File: config.mk
export PLATFORM = ihp-sg13g2
export DESIGN_NAME = ce_pulse_gen
export DESIGN_NICKNAME = d
export VERILOG_FILES = /design/src/rtl/ce_pulse_gen.sv
export SDC_FILE = /design/constraint.sdc
export NUM_CORES = 1
export LEC_CHECK = 0
export ABC_CLOCK_PERIOD_IN_PS = 1400
export BUFFER_PORTS_ARGS = -buffer_cell sg13g2_buf_4
export CORE_MARGIN = 22
export CORE_UTILIZATION = 57
export DETAILED_ROUTE_END_ITERATION = 8
export GPL_TIMING_DRIVEN = 0
export PLACE_DENSITY = 0.92
export RECOVER_POWER = 50
export SYNTH_ARGS = -nofsm -noshare
export SYNTH_HDL_FRONTEND = slang
export SYNTH_SLANG_ARGS = --single-unit
File: constraint.sdc
create_clock -name C -period 1.4 [get_ports C]
set_input_delay 0.07 -clock C [delete_from_list [all_inputs] [get_ports C]]
set_output_delay 0.07 -clock C [all_outputs]
set_load 0.1 [all_outputs]
File: src/rtl/ce_pulse_gen.sv
// Clock-enable generator for falling-edge CE flops: continuous divide-by-(DIV+1)
// or a burst of BURST_LEN pulses closed by a DONE strobe. All outputs launch on rising C.
module ce_pulse_gen #(
    parameter int unsigned WIDTH = 8
) (
    input  logic             C,
    input  logic             CLR,
    input  logic             START,
    input  logic             STOP,
    input  logic             MODE,
    input  logic [WIDTH-1:0] DIV,
    input  logic [7:0]       BURST_LEN,
    output logic             CE,
    output logic             DONE,
    output logic             BUSY,
    output logic [7:0]       PCNT
);

    localparam int unsigned CW = 8;

    typedef enum logic [1:0] {
        IDLE  = 2'd0,
        RUN   = 2'd1,
        BURST = 2'd2
    } state_t;

    state_t           state_q,   state_d;
    logic [WIDTH-1:0] div_cnt_q, div_cnt_d;
    logic [WIDTH-1:0] div_lat_q, div_lat_d;
    logic [CW-1:0]    len_lat_q, len_lat_d;
    logic [CW-1:0]    pcnt_q,    pcnt_d;
    logic             ce_q,      ce_d;
    logic             done_q,    done_d;
    logic             busy_q,    busy_d;
    logic             tick;

    // Divider expiry: reload instead of decrementing past zero.
    assign tick = (div_cnt_q == '0);

    always_comb begin
        state_d   = state_q;
        div_cnt_d = div_cnt_q;
        div_lat_d = div_lat_q;
        len_lat_d = len_lat_q;
        pcnt_d    = pcnt_q;
        ce_d      = 1'b0;
        done_d    = 1'b0;

        if (STOP) begin
            state_d = IDLE;
        end else begin
            case (state_q)
                IDLE: begin
                    if (START) begin
                        div_lat_d = DIV;
                        len_lat_d = BURST_LEN;
                        div_cnt_d = DIV;
                        pcnt_d    = '0;
                        if (!MODE) begin
                            state_d = RUN;
                        end else if (BURST_LEN == '0) begin
                            done_d = 1'b1;
                        end else begin
                            state_d = BURST;
                        end
                    end
                end
                RUN, BURST: begin
                    if (tick) begin
                        ce_d      = 1'b1;
                        div_cnt_d = div_lat_q;
                    end else begin
                        div_cnt_d = div_cnt_q - WIDTH'(1);
                    end
                    // Final burst pulse: DONE rides alongside the last CE.
                    if (state_q == BURST && tick) begin
                        pcnt_d = pcnt_q + CW'(1);
                        if (pcnt_d == len_lat_q) begin
                            done_d  = 1'b1;
                            state_d = IDLE;
                        end
                    end
                end
                default: begin
                    state_d = IDLE;
                end
            endcase
        end

        busy_d = (state_d != IDLE);
    end

    always_ff @(posedge C or posedge CLR) begin
        if (CLR) begin
            state_q   <= IDLE;
            div_cnt_q <= '0;
            div_lat_q <= '0;
            len_lat_q <= '0;
            pcnt_q    <= '0;
            ce_q      <= 1'b0;
            done_q    <= 1'b0;
            busy_q    <= 1'b0;
        end else begin
            state_q   <= state_d;
            div_cnt_q <= div_cnt_d;
            div_lat_q <= div_lat_d;
            len_lat_q <= len_lat_d;
            pcnt_q    <= pcnt_d;
            ce_q      <= ce_d;
            done_q    <= done_d;
            busy_q    <= busy_d;
        end
    end

    assign CE   = ce_q;
    assign DONE = done_q;
    assign BUSY = busy_q;
    assign PCNT = pcnt_q;

endmodule

# Word level (Yosys, flattened, before mapping)

Cells that the tools add are included.

Register bits after elaboration: 37
Bits of input ports: 21
Logic and storage cells: 49

Add/subtract/negate cells: 2
Eq/ne operators: 5
Multiplexer cells: 23
Bitwise operators: 1
Reductions and logical operators: 10

Operators by type and width:

| operator              | count |
|---|---|
| $mux W8               | 4 |
| $pmux W8 S2           | 2 |
| $logic_not A8 Y1      | 2 |
| $mux W2               | 6 |
| $mux W1               | 9 |
| $add A8 B1 Y8 const B | 1 |
| $eq A8 B8 Y1          | 1 |
| $sub A8 B1 Y8 const B | 1 |
| $reduce_and A3 Y1     | 2 |
| $ne A2 B2 Y1 const B  | 2 |
| $pmux W2 S2           | 1 |
| $reduce_and A4 Y1     | 1 |
| $reduce_bool A2 Y1    | 2 |
| $eq A2 B1 Y1 const B  | 1 |
| $eq A2 B2 Y1 const B  | 1 |
| $logic_not A2 Y1      | 1 |
| $pmux W1 S2           | 1 |
| $reduce_or A2 Y1      | 1 |
| $logic_and A1 B1 Y1   | 1 |
| $not A1 Y1            | 1 |

# Logic depth before layout (Yosys ltp)

Depth in word-level cells: 7
Gate-level depth with buffers: 7
Gate-level depth less buffers: 5

# Worst setup path before layout

OpenSTA, ideal clock, no wires.

Kind: register -> register
Start: register pcnt_q[3] (netlist: PCNT[3])
End: register done_q (netlist: DONE)
Arrival: 1.348 ns
Slack: -0.075 ns
Cell stages (with the launch flop): 7
Buffers on the path: 1
Period minus slack after synthesis: 1.475 ns
Cell sequence: dfrbpq_1 buf_2 nand4_1 or3_2 a21o_1 or4_1 o21ai_1

Longest elaborated chain between the ends: 6

Ends and longest elaborated chain:

| what                     | RTL line | text |
|---|---|---|
| start: declaration       | 31       | `logic [CW-1:0] pcnt_q, pcnt_d;` |
| start signal: assignment | 108      | `pcnt_q <= pcnt_d;` |
| $add A8 B1 Y8            | 77       | `pcnt_d = pcnt_q + CW'(1);` |
| $eq A8 B8 Y1             | 78       | `if (pcnt_d == len_lat_q) begin` |
| $mux W1                  | 78       |  |
| $mux W1                  | 76       | `if (state_q == BURST && tick) begin` |
| $pmux W1 S2              | 52       | `case (state_q)` |
| $mux W1                  | 49       | `if (STOP) begin` |
| net done_d               | 33       | `logic done_q, done_d;` |
| end signal: assignment   | 110      | `done_q <= done_d;` |
| end: declaration         | 33       |  |

The timed path passes the listed nets, and every way through them passes these cells.
A chain may end at the register's enable or synchronous reset.

# Final worst setup path

Same ends and word-level chain as after synthesis.

==> results.py <==
metrics = {
    "outcome": {
        "status": "finished, final reports clean",
    },
    "sta": {
        "final-hold-violation-count": 0,
        "fin_crit_sh_pct": 93.7,
        "final.min_clock_period_ps": 1310,
        "clock_skew_ps": 4.28,
        "slew_violations": 0,
        "tns_ps": 0,
        "fin_hold_ws_ps": 35.6,
        "drv_fanout": 0,
        "setup_viol": 0,
        "tightest_slew_ps": 422,
        "rsz0062_at_grt": "false",
        "clock.fmax_ghz": 0.762,
        "slew_headroom_pct": 83.2,
        "setup_ws_ps": 87.6,
    },
    "setup_path": {
        "crit_path_end_kind": "flip-flop",
        "startpoint_type": "flip-flop",
        "crit_arrival_ps": 1400,
        "crit_required_ps": 1490,
        "cp_max_fo": 8,
        "critical_path_class": "reg -> reg",
    },
    "floorplan": {
        "n_tap_cell": 0,
        "die_h_um": 125,
        "coreArea_um2": 6360,
        "fp-row-count": 21,
        "die_w_um": 125,
        "die_area_um2": 15500,
        "start_util_pct": 58.3,
        "ios": 32,
    },
    "cts": {
        "h-tree-depth": 3,
        "clk_pin_slew_ps": 40,
        "clkLatencyLatePin_ps": 220,
        "ctsLongestPathBuffers": 2,
        "root_buffer": "buf_4",
        "cts_made_buffers": 9,
        "clkSinkCount": 37,
        "tritoncts": "done",
    },
    "worst_hold_path": {
        "min_path_type": "in -> reg",
    },
    "place": {
        "pre_cts_ws_ps": 1.29,
        "placed_cells": 268,
        "portBuffers": 31,
        "place_hpwl_um": 5500,
        "place.gp.congestion": 0.513,
    },
    "logic_synthesis": {
        "ys_seq_elements": 37,
        "yosysSeqAreaShare_pct": 48.9,
        "synth.area.top_cells": "dfrbpq_1 (49%), mux2_1 (7.8%), o21ai_1 (7.8%)",
        "avgSynthCellArea_um2": 16.6,
        "netlist.area_leader.share_pct": 48.9,
        "ys.flop_type": "dfrbpq_1",
        "synth_area_um2": 3710,
        "netlist_instances": 223,
        "synth_cell_types": 30,
        "synth_warnings": 1,
        "synth_common_cells": "dfrbpq_1 (37), o21ai_1 (32), nor2_1 (17), mux2_1 (16), nor3_1 (13)",
        "yosysMostFrequentCell": "dfrbpq_1",
        "yosys.area.top_type": "dfrbpq_1",
        "syn_nets": 244,
    },
    "cells_and_area": {
        "layout.nets": 302,
        "syn2layout_area_growth_pct": 20.2,
        "antennaDiodeCount": 0,
        "regArea_um2": 1820,
        "fill_cells": 288,
        "drive_gt1_share_pct": 20.4,
        "multi_input_area_um2": 1740,
        "fin_cells": 285,
    },
    "detailed_routing": {
        "via_per_inst": 6.65,
        "vias": 1896,
        "first_pass_iters": 4,
        "drt_wl_total_um": 7190,
        "dr.first_iter.drc_count": 126,
        "wl_per_cell_um": 25.2,
        "ant_nets": 0,
        "drc": 0,
    },
    "pwr": {
        "switchingPower_mw": 0.562,
        "peakVddDrop_v": 0.00765,
        "clock_power_share_pct": 19.2,
        "total_power_mw": 2.67,
        "leakage_nw": 151,
        "switching_share_pct": 21.1,
        "power.internal_mw": 2.11,
        "p_comb_share_pct": 15.7,
        "powerDensity_nw_per_um2": 600,
        "p_seq_share_pct": 65.1,
    },
    "flow_run": {
        "max-cap-violations": 0,
    },
    "global_routing": {
        "grt_max_degree": 9,
        "grt_pass1_wl_um": 11600,
        "antenna_found_initial": 0,
        "grt_overflow": 0,
        "grt_util_all_layers_pct": 6.59,
        "first_global_vias": 1877,
    },
}
[worst max-delay path, cell delays in order (launching register included)]
cell	delay [ps]
dfrbpq_2	200
buf_2	70
buf_1	150
nand4_1	170
or3_2	210
a21o_1	140
or4_1	160
o21ai_1	90
[through the flow]
stage	util, %	area (um^2)
final	70.0	4460
after global routing	70.0	4460
after CTS	70.1	4460
after detailed placement	67.1	4270
after global placement	65.5	4170
after floorplan	-	3720
[area by class of cell]
class,instances,area share (%)
repair buffers,47,12.7
clock buffers,12,3.42
inverters,11,1.34
flip-flops and latches,37,40.9
clock inverters,3,0.366
plain buffers,11,2.20
multi-input cells,164,39.1
[power by group through the flow]
| stage | sequential (mW) | combinational (mW) | clock, mW |
|---|---|---|---|
| floorplan | 1.73 | 0.290 | 0 |
| global placement | 1.75 | 0.384 | 0 |
| detailed placement | 1.75 | 0.412 | 0 |
| CTS | 1.74 | 0.418 | 0.525 |
| global route | 1.75 | 0.460 | 0.561 |
| finish | 1.74 | 0.421 | 0.513 |
[layout by cell type, fill, tap and decap left out, types with 2 or more instances in the layout]
cell type and instances:
buf_4 38, o21ai_1 32, dfrbpq_1 31, buf_1 22
nor2_1 16, mux2_1 16, inv_1 14, nor3_1 13
a21oi_1 11, nor4_1 11, nand2_1 9, buf_2 8
a22oi_1 7, dfrbpq_2 6, nand2b_1 5, xnor2_1 5
nor2b_1 5, nand3_1 5, a21o_1 4, nand4_1 4
and2_1 4, or4_1 3, xor2_1 3, or3_2 2
nor2_2 2, and3_1 2
[worst paths after layout]
path                                          startpoint                        to  slack [ps]  cells past startpoint
worst max-delay path                 PCNT[3]$_DFFE_PP0P_            DONE$_DFF_PP0_          90                      7
worst min-delay path                                MODE            DONE$_DFF_PP0_          40                      3
worst max register to register       PCNT[3]$_DFFE_PP0P_            DONE$_DFF_PP0_          90                      7
worst min register to register  div_lat_q[5]$_DFFE_PP0P_  div_lat_q[5]$_DFFE_PP0P_         320                      1
max in group asynchronous                            CLR  div_lat_q[1]$_DFFE_PP0P_         630                      4
min in group asynchronous                            CLR  div_lat_q[2]$_DFFE_PP0P_         480                      3
[layer usage]
metal,track usage [%],vias to the layer above,wire (um)
Metal5,0,-,0
Metal4,0.274,0,549
Metal3,9.68,116,3130
Metal2,17.5,831,3510
Metal1,-,949,-
[cells by family after synthesis]
| logic type | after synthesis | share of synthesized area [%] |
|---|---|---|
| AOI/OAI and AO/OA | 55 | 14.3 |
| xor gates and xnor gates | 8 | 3.13 |
| buffers and inverters | 22 | 4.26 |
| DFF | 37 | 48.9 |
| muxes | 16 | 7.83 |
| and+or+nand+nor | 85 | 21.6 |
[state kept, by name, indices dropped and copies added, names as in the netlist]
signal     cells
PCNT           8
DONE           1
div_lat_q      8
len_lat_q      8
BUSY           1
div_cnt_q      8
CE             1
state_q        2
[timing repair]
action,CTS,global route
endpoints found under the setup margin,3,18
gates resized for setup,2,5
pin swaps,0,1
cloned,0,0
endpoints found under the hold margin,1,0
setup buffers,0,1
hold buffers,1,0
(Power assumes the default switching activity.)
